$ cat src/rtl/fix_tx_sched.sv
// rtl/fix_tx_sched.sv - two-requester FIX body scheduler that appends the "10=NNN<SOH>" checksum trailer
module fix_tx_sched #(
   parameter int DATA_WIDTH = 8,
   parameter int CNT_WIDTH  = 16
) (
   input  logic                  clk,
   input  logic                  rst,
   input  logic [DATA_WIDTH-1:0] s0_data,
   input  logic                  s0_valid,
   input  logic                  s0_last,
   output logic                  s0_ready,
   input  logic [DATA_WIDTH-1:0] s1_data,
   input  logic                  s1_valid,
   input  logic                  s1_last,
   output logic                  s1_ready,
   output logic [DATA_WIDTH-1:0] m_data,
   output logic                  m_valid,
   input  logic                  m_ready,
   output logic                  m_last,
   output logic [1:0]            grant,
   output logic                  busy,
   output logic [CNT_WIDTH-1:0]  msg_count
);

   typedef enum logic [1:0] {IDLE, BODY, TRAIL} state_t;

   state_t               state_q, state_d;
   logic [1:0]           grant_q, grant_d;
   logic                 ptr_q, ptr_d;
   logic [7:0]           sum_q, sum_d;
   logic [2:0]           idx_q, idx_d;
   logic [CNT_WIDTH-1:0] cnt_q, cnt_d;

   logic [7:0] hund, rem, tens, units;
   logic [7:0] trail_byte;
   logic       body_last;

   // Decimal digits of the frozen checksum and the trailer byte at the current index
   always_comb begin
      hund  = sum_q / 8'd100;
      rem   = sum_q - hund * 8'd100;
      tens  = rem / 8'd10;
      units = rem - tens * 8'd10;
      case (idx_q)
         3'd0:    trail_byte = 8'h31;
         3'd1:    trail_byte = 8'h30;
         3'd2:    trail_byte = 8'h3D;
         3'd3:    trail_byte = 8'h30 + hund;
         3'd4:    trail_byte = 8'h30 + tens;
         3'd5:    trail_byte = 8'h30 + units;
         default: trail_byte = 8'h01;
      endcase
   end

   // Next-state, arbitration, pass-through and trailer emission
   always_comb begin
      state_d   = state_q;
      grant_d   = grant_q;
      ptr_d     = ptr_q;
      sum_d     = sum_q;
      idx_d     = idx_q;
      cnt_d     = cnt_q;
      m_data    = '0;
      m_valid   = 1'b0;
      m_last    = 1'b0;
      s0_ready  = 1'b0;
      s1_ready  = 1'b0;
      body_last = 1'b0;
      case (state_q)
         IDLE: begin
            if (s0_valid || s1_valid) begin
               state_d = BODY;
               // s0 wins when it is the only requester or when the pointer favours it
               if (s0_valid && (!s1_valid || !ptr_q)) grant_d = 2'b01;
               else                                   grant_d = 2'b10;
            end
         end
         BODY: begin
            if (grant_q[1]) begin
               m_data    = s1_data;
               m_valid   = s1_valid;
               s1_ready  = m_ready;
               body_last = s1_last;
            end else begin
               m_data    = s0_data;
               m_valid   = s0_valid;
               s0_ready  = m_ready;
               body_last = s0_last;
            end
            if (m_valid && m_ready) begin
               sum_d = sum_q + m_data;
               if (body_last) begin
                  state_d = TRAIL;
                  idx_d   = 3'd0;
               end
            end
         end
         TRAIL: begin
            m_valid = 1'b1;
            m_data  = trail_byte;
            m_last  = (idx_q == 3'd6);
            if (m_ready) begin
               if (idx_q == 3'd6) begin
                  state_d = IDLE;
                  grant_d = 2'b00;
                  sum_d   = 8'd0;
                  idx_d   = 3'd0;
                  cnt_d   = cnt_q + 1'b1;
                  // Hand priority to whichever requester was not just served
                  ptr_d   = grant_q[0];
               end else begin
                  idx_d = idx_q + 3'd1;
               end
            end
         end
         default: state_d = IDLE;
      endcase
   end

   // State registers with asynchronous clear
   always_ff @(posedge clk or posedge rst) begin
      if (rst) begin
         state_q <= IDLE;
         grant_q <= 2'b00;
         ptr_q   <= 1'b0;
         sum_q   <= 8'd0;
         idx_q   <= 3'd0;
         cnt_q   <= '0;
      end else begin
         state_q <= state_d;
         grant_q <= grant_d;
         ptr_q   <= ptr_d;
         sum_q   <= sum_d;
         idx_q   <= idx_d;
         cnt_q   <= cnt_d;
      end
   end

   assign grant     = grant_q;
   assign busy      = (state_q != IDLE);
   assign msg_count = cnt_q;

endmodule
$ cat config.mk
export PLATFORM = ihp-sg13g2
export DESIGN_NAME = fix_tx_sched
export DESIGN_NICKNAME = d
export VERILOG_FILES = /design/src/rtl/fix_tx_sched.sv
export SDC_FILE = /design/constraint.sdc
export NUM_CORES = 1
export LEC_CHECK = 0
export ABC_AREA = 1
export BUFFER_PORTS_ARGS = -buffer_cell sg13g2_buf_2
export CORE_MARGIN = 20
export CORE_UTILIZATION = 56
export DETAILED_ROUTE_END_ITERATION = 8
export PLACE_DENSITY = 0.82
export RECOVER_POWER = 25
export SETUP_SLACK_MARGIN = 0.2
export SLEW_MARGIN = 5
export SYNTH_ARGS = -nofsm -noshare
export SYNTH_HDL_FRONTEND = slang
export SYNTH_SLANG_ARGS = --single-unit
$ cat constraint.sdc
create_clock -name clk -period 2.88 [get_ports clk]
set_clock_uncertainty 0.15 [all_clocks]
set_input_delay 0.288 -clock clk [delete_from_list [all_inputs] [get_ports clk]]
set_output_delay 0.288 -clock clk [all_outputs]
set_load 0.03 [all_outputs]
==> reports/results.tsv, run 1 <==
metric	value	unit
status	finished, violations left	
failed_checks	setup timing	
postRouteAntennaNets	0	
cp-start-kind	flop	
synth-simple-area-share	33.1	%
first_iter_violations	129	
critical-path-top-delay-family	buffers and inverters	
finalWorstSetupSlack	-0.513	ns
cts_root_buffer	buf_4	
syn_area	0.00427	sq mm
clock_path_buffers	2	
cts_tree	done	
clk_latency	0.22	ns
fmax	295	MHz
grt_start_max_net_pins	9	
numCtsBuffers	9	
yosys_warnings	1	
io_buffers	53	
first_global_vias	2676	
period_share	118	%
maxSlewHeadroom	89.0	%
cts_hold_buf	0	
clk_pin_slew_worst_paths	0.04	ns
die_y	127	um
grt_pass1_wl	16200	um
synth_compound_area_share	14.2	%
crit_top_cell	buf_2	
hold_path_class	flop to flop	
ys_ff_latch	32	
hold_viol	0	
clock-sinks	32	
rows	22	
ys_types	24	
dr.pass1.iters	4	
place_area	0.00481	sq mm
wl_per_cell	21.9	um
grt_usage	8.90	%
ys.flop_type	dfrbpq_1	
synth.area.mux_share	0.851	%
critPathArrivalTime	2.96	ns
crit_required	2.44	ns
layout_common_cells	buf_1 (74), buf_2 (57), nand2_1 (52), inv_1 (43), o21ai_1 (41)	
cpMaxStageDelayCell	dfrbpq_2	
htree_levels	3	
max_stage_delay	0.20	ns
final_area	0.00550	sq mm
vias	2795	
gp_congestion	0.573	
taps	0	
vias_per_cell	5.85	
core-area	0.00722	sq mm
layout_commonest_cell	buf_1	
slew_viol_final	0	
drv_fanout	0	
metal2_usage	23.2	%
syn_nets	363	
drc	0	
setup_viol	4	
path_buf_inv	26	
pin_count	54	
path_max_fanout	3	
hpwl	7080	um
grt_setup_unrepaired	true	
setup.worst_path.end_class	output pin	
synth_comb_area_leader	simple AND/OR/NAND/NOR gates	
layout_min_cycle_time	3.39	ns
metal4_usage	0.946	%
finalWirelength	10500	um
grt_util_metal3	12.9	%
die_area	0.0162	sq mm
cap_violations	0	
crit_type	flop to output pin	
globalRoute.totalOverflow	0	
seq_area_frac_synth	36.8	%
syn_inst	340	
syn_avg_cell_area	12.5	sq um
tightest_slew	0.276	ns
area_growth	28.9	%
grt-busiest-layer	Metal2	
antenna_cells	0	
start_util	59.0	%
die_w	127	um
drive_above_1_share	22.4	%
fin_nets	503	
synth_xor_area_share	7.83	%
antenna_found_initial	0	
cells by family (layout without fill, tap and decap cells):
family,Yosys count,after routing
AND/OR/NAND/NOR,167,167
AO/OA/AOI/OAI,63,63
buffers and inverters,53,191
flip-flops,32,32
XOR/XNOR,23,23
multiplexers,2,2
routing by layer:
layer | vias up | wire, um
Metal2 | 1225 | 5250
Metal1 | 1397 | -
Metal4 | 2 | 954
Metal5 | - | 5
Metal3 | 171 | 4270
through the flow:
stage	setup TNS, ns	hold slack, ns	util [%]	setup WS, ns	cells
floorplan	0	0.132	-	0.276	340
global placement	0	0.118	66.6	0.104	402
detailed placement	-0.0837	0.121	66.6	-0.0634	402
CTS	-0.358	0.133	74.5	-0.132	468
global route	-2.37	0.143	76.1	-0.645	478
finish	-1.42	0.128	76.1	-0.513	478
final timing paths:
| path | end | startpoint | slack, ns | cells after the start |
|---|---|---|---|---|
| setup / recovery | m_data[0] | sum_q[4] | -0.51 | 34 |
| hold / removal | msg_count[15] | msg_count[15] | 0.13 | 1 |
| setup reg to reg | sum_q[7] | grant[1] | 0.53 | 19 |
| hold reg to reg | msg_count[15] | msg_count[15] | 0.13 | 1 |
| max in group asynchronous | sum_q[2] | rst | 1.59 | 5 |
| min in group asynchronous | msg_count[15] | rst | 0.23 | 2 |
area by class of cell:
class                   count  area [sq um]
repair buffers            133          1090
flip-flops and latches     32          1570
fillers                   313          1730
clock buffers               9           131
multi-input cells         255          2410
inverters                  49           285
synth_stat cells, drive strengths merged, types with 6 or more instances:
master	number	area share, %
nand2	77	15
inv	49	6.6
o21ai	41	8.7
dfrbpq	32	37
nor2	27	4.6
nand3	26	5.5
xnor2	17	5.8
a21oi	14	3.1
nand2b	12	2.6
nor3	11	2.3
nor2b	6	1.3
xor2	6	2.0
flip-flops by register name, indices dropped and copies added (netlist names):
register and flops:
idx_q 3, grant 2, msg_count 16, ptr_q 1, sum_q 8, state_q 2
timing repair:
action / 4_1_cts / 5_1_grt
endpoints found under the setup margin: 4 / 4
setup buffers: 57 / 10
pin swaps: 16 / 14
resized for setup: 8 / 23
hold endpoints to repair: 0 / 0
Power of run 1 is not shown: default switching activity piles up to over one toggle a cycle in this logic, so the estimate is an artifact.
==> run 2: changes to the inputs <==
--- a/config.mk
+++ b/config.mk
@@ -13,6 +13,7 @@
 export PLACE_DENSITY = 0.82
 export RECOVER_POWER = 25
 export SETUP_SLACK_MARGIN = 0.2
+export SKIP_LAST_GASP = 1
 export SLEW_MARGIN = 5
 export SYNTH_ARGS = -nofsm -noshare
 export SYNTH_HDL_FRONTEND = slang
==> reports/results.tsv, run 2 (synthesized netlist as in run 1, its figures left out) <==
metric	value	unit	change
clock-sinks	32		unchanged
multiInputGateArea	0.00241	sq mm	about the same
period_share	118	%	about the same
finalWirelength	10200	um	was 10500 um
finalWorstSetupSlack	-0.521	ns	was -0.513 ns
status	finished, violations left		unchanged
setup_viol	4		unchanged
crit_required	2.44	ns	about the same
core-area	0.00722	sq mm	unchanged
hold_viol	0		unchanged
clk_latency	0.22	ns	about the same
tightest_slew	0.286	ns	was 0.276 ns
seqCellArea	0.00157	sq mm	unchanged
path_max_fanout	3		unchanged
fmax	294	MHz	was 295 MHz
antenna_cells	0		unchanged
gp_congestion	0.573		unchanged
cp-startpoint	sum_q[7]		was sum_q[4]
numCtsBuffers	9		unchanged
grt_setup_unrepaired	true		unchanged
critPathArrivalTime	2.96	ns	about the same
drv_fanout	0		unchanged
r2r_start	grant[1]		unchanged
cts_tree	done		unchanged
first_iter_violations	175		was 129
layout_min_cycle_time	3.40	ns	was 3.39 ns
worst_hold_slack	0.127	ns	was 0.128 ns
first_global_vias	2676		unchanged
die_area	0.0162	sq mm	unchanged
hold_path_class	flop to flop		unchanged
fin_util	75.9	%	was 76.1%
vias_per_cell	5.82		was 5.85
grt_pass1_wl	16200	um	unchanged
critical-path-top-delay-family	buffers and inverters		unchanged
hpwl	7080	um	unchanged
layout_common_cells	buf_1 (80), nand2_1 (53), buf_2 (51), inv_1 (43), o21ai_1 (41)		was buf_1 (74), buf_2 (57), nand2_1 (52), inv_1 (43), o21ai_1 (41)
path_buf_inv	26		unchanged
drc	0		unchanged
n_fill_cell	315		was 313
area_growth	28.5	%	was 28.9%
die_y	127	um	unchanged
worstSetupEndpoint	m_data[0]		unchanged
htree_levels	3		unchanged
postRouteAntennaNets	0		unchanged
crit_type	flop to output pin		unchanged
crit_top_cell	buf_1		was buf_2
antenna_found_initial	0		unchanged
cpMaxStageDelayCell	dfrbpq_2		unchanged
failed_checks	setup timing		unchanged
vias	2784		was 2795
fin_nets	503		unchanged
dr.pass1.iters	4		unchanged
rrSetupSlack	0.53	ns	about the same
die_w	127	um	unchanged
setup.worst_path.end_class	output pin		unchanged
max_stage_delay	0.19	ns	was 0.20 ns
r2r_cells	19		unchanged
grt_start_max_net_pins	9		unchanged
cp.depth	35		was 34
globalRoute.totalOverflow	0		unchanged
cap_violations	0		unchanged
wl_per_cell	21.4	um	was 21.9 um
drive_above_1_share	20.9	%	was 22.4%
taps	0		unchanged
largest_register_ffs	16		unchanged
slew_viol_final	0		unchanged
cp-start-kind	flop		unchanged
clock_path_buffers	2		unchanged
grt_usage	8.90	%	unchanged
io_buffers	53		unchanged
clk_pin_slew_worst_paths	0.04	ns	about the same
start_util	59.0	%	unchanged
pin_count	54		unchanged
rows	22		unchanged
maxSlewHeadroom	88.6	%	was 89.0%
layout_commonest_cell	buf_1		unchanged
cts_root_buffer	buf_4		unchanged
r2r_end	sum_q[7]		unchanged
==> run 2: cell count changes in the layout (fill, tap and decap cells not counted) <==
cell	before	now
nand2_2	25	24
buf_1	74	80
buf_2	57	51
nand2_1	52	53
==> run 2: repair_timing <==
item,CTS,global route
hold buffers,0,0
setup endpoints to repair,4,4
resized for setup,8,16
setup buffers,57,10
pin swaps,16,14
gates cloned,0,0
==> run 2: worst min-delay path by stage <==
stage	start	end	slack, ns	depth (start not counted)
3_5_place_dp	msg_count[15]	msg_count[15]	0.12	1
5_1_grt	msg_count[15]	msg_count[15]	0.14	1
2_1_floorplan	sum_q[0]	sum_q[0]	0.13	2
3_3_place_gp	msg_count[15]	msg_count[15]	0.12	1
4_1_cts	msg_count[15]	msg_count[15]	0.13	1
6_report	msg_count[15]	msg_count[15]	0.13	1
==> run 2: final cells by class <==
cell class	instances	share of cell area (%)
inverters	49	5.20
repair buffers	133	19.7
multi-input cells	255	44.0
clock buffers	9	2.38
flip-flops and latches	32	28.7
==> run 2: stage by stage <==
step	setup slack (ns)	area (sq um)	instances	TNS [ns]
final	-0.521	5480	478	-1.38
after CTS	-0.132	5390	468	-0.358
after floorplan	0.276	4270	340	0
after global routing	-0.663	5480	478	-2.34
after detailed placement	-0.0634	4810	402	-0.0837
after global placement	0.104	4810	402	0
==> run 2: metal layers <==
metal   up-vias  wire length, um  track usage (%)
Metal1     1397                -                -
Metal2     1233             5150             23.2
Metal3      154             4230             12.9
Metal4        0              856            0.946
Metal5        -                0                0
Power of run 2 is left out for the same reason.
==> run 3: changes to the inputs <==
--- a/config.mk
+++ b/config.mk
@@ -6,7 +6,7 @@
 export NUM_CORES = 1
 export LEC_CHECK = 0
 export ABC_AREA = 1
-export BUFFER_PORTS_ARGS = -buffer_cell sg13g2_buf_2
+export BUFFER_PORTS_ARGS = -buffer_cell sg13g2_buf_4
 export CORE_MARGIN = 20
 export CORE_UTILIZATION = 56
 export DETAILED_ROUTE_END_ITERATION = 8
==> reports/results.tsv, run 3 (synthesized netlist as in run 1, its figures left out) <==
metric	value	unit	change
postRouteAntennaNets	0		unchanged
grt-busiest-layer	Metal2		unchanged
fin_nets	497		was 503
cts_tree	done		unchanged
pin_count	54		unchanged
status	finished, violations left		unchanged
first_global_vias	2599		was 2676
first_iter_violations	166		was 175
tightest_slew	0.287	ns	was 0.286 ns
numCtsBuffers	9		unchanged
vias_per_cell	5.87		was 5.82
vias	2770		was 2784
layout_common_cells	buf_1 (63), buf_4 (57), nand2_1 (52), inv_1 (44), o21ai_1 (41)		was buf_1 (80), nand2_1 (53), buf_2 (51), inv_1 (43), o21ai_1 (41)
taps	0		unchanged
grt_pass1_wl	16400	um	was 16200 um
dr.pass1.iters	4		unchanged
grt_setup_unrepaired	true		unchanged
place_area	0.00510	sq mm	was 0.00481 sq mm
globalRoute.totalOverflow	0		unchanged
antenna_found_initial	0		unchanged
largest_register_ffs	16		unchanged
finalWorstSetupSlack	-0.467	ns	was -0.521 ns
critPathArrivalTime	2.91	ns	was 2.96 ns
io_buffers	53		unchanged
crit_type	flop to output pin		unchanged
final_area	0.00575	sq mm	was 0.00548 sq mm
core-area	0.00722	sq mm	unchanged
multiInputGateArea	0.00242	sq mm	was 0.00241 sq mm
wl_per_cell	23.4	um	was 21.4 um
cpMaxStageDelayCell	dfrbpq_1		was dfrbpq_2
slew_viol_final	0		unchanged
period_share	116	%	was 118%
setup_viol	4		unchanged
setup.worst_path.end_class	output pin		unchanged
metal4_usage	0.562	%	was 0.946%
path_buf_inv	26		unchanged
crit_required	2.44	ns	about the same
clock_path_buffers	2		unchanged
hold_viol	0		unchanged
start_util	59.0	%	unchanged
cts_hold_buf	0		unchanged
antenna_cells	0		unchanged
grt_start_max_net_pins	9		unchanged
seqCellArea	0.00157	sq mm	about the same
drive_above_1_share	23.1	%	was 20.9%
maxSlewHeadroom	88.6	%	about the same
layout_min_cycle_time	3.35	ns	was 3.40 ns
gp_congestion	0.559		was 0.573
hold_path_class	flop to flop		unchanged
finalWirelength	11000	um	was 10200 um
clk_pin_slew_worst_paths	0.04	ns	about the same
crit_top_cell	buf_1		unchanged
cp-start-kind	flop		unchanged
hpwl	7370	um	was 7080 um
n_fill_cell	313		was 315
htree_levels	3		unchanged
drv_fanout	0		unchanged
tns	-1.76	ns	was -1.38 ns
layout_commonest_cell	buf_1		unchanged
cap_violations	0		unchanged
critical-path-top-delay-family	buffers and inverters		unchanged
rows	22		unchanged
clk_latency	0.22	ns	about the same
die_y	127	um	unchanged
failed_checks	setup timing		unchanged
cts_root_buffer	buf_4		unchanged
die_w	127	um	unchanged
max_stage_delay	0.19	ns	about the same
grt_util_metal3	13.1	%	was 12.9%
path_max_fanout	3		unchanged
clock-sinks	32		unchanged
grt_usage	9.06	%	was 8.90%
die_area	0.0162	sq mm	unchanged
fmax	299	MHz	was 294 MHz
drc	0		unchanged
area_growth	34.8	%	was 28.5%
metal2_usage	24.1	%	was 23.2%
[run 3: cell types whose count changed in the layout (fill, tap and decap cells not counted), moves of 2 or more]
cell | previous run | this run
buf_4 | 10 | 57
buf_1 | 80 | 63
buf_2 | 51 | 12
buf_8 | 1 | 3
[run 3: area by class of cell]
type | instances | area share (%)
multi-input combinational | 255 | 42.0
timing repair buffer | 127 | 23.4
sequential | 32 | 27.4
clock buffer | 9 | 2.27
inverter | 49 | 4.92
[run 3: final timing paths]
kind	start	end	slack, ns	cells past startpoint
min in group asynchronous	rst	msg_count[9]	0.43	2
max in group asynchronous	rst	sum_q[3]	1.60	4
hold / removal	msg_count[15]	msg_count[15]	0.14	1
setup / recovery	sum_q[6]	m_data[0]	-0.47	35
hold reg to reg	msg_count[15]	msg_count[15]	0.14	1
setup reg to reg	grant[1]	sum_q[7]	0.51	19
[run 3: layer usage]
metal	vias up	routed length (um)	share of wire, %
Metal1	1392	-	-
Metal2	1218	5580	51
Metal3	160	4440	40
Metal4	0	1010	9.1
Metal5	-	0	0
[run 3: metrics by stage]
stage	util, %	cells	hold WS, ns	worst slack (ns)
floorplan	-	340	0.132	0.276
global placement	70.6	402	0.122	0.0710
detailed placement	70.6	402	0.134	-0.0337
CTS	77.3	457	0.149	-0.127
global route	79.6	472	0.159	-0.667
finish	79.6	472	0.143	-0.467
[run 3: worst reg2reg max path, stage by stage, from the launching register on]
cell and delay (ns):
dfrbpq_1 0.24, inv_1 0.14, o21ai_1 0.22, xnor2_1 0.13, nor2_1 0.07, inv_1 0.05, o21ai_1 0.09, nand2b_1 0.09
o21ai_1 0.07, nand2_1 0.09, nand2_1 0.09, nand2_1 0.11, o21ai_1 0.09, nand2_1 0.10, o21ai_1 0.08, nand2_1 0.10
o21ai_1 0.08, o21ai_1 0.09, a21o_1 0.12, o21ai_1 0.04
[run 3: repair_timing]
action | in CTS | in global routing
cloned | 0 | 0
setup buffers | 46 | 15
resized for setup | 6 | 19
endpoints found under the setup margin | 4 | 4
pin swaps | 13 | 19
endpoints found under the hold margin | 0 | 0
Power of run 3 is left out for the same reason.
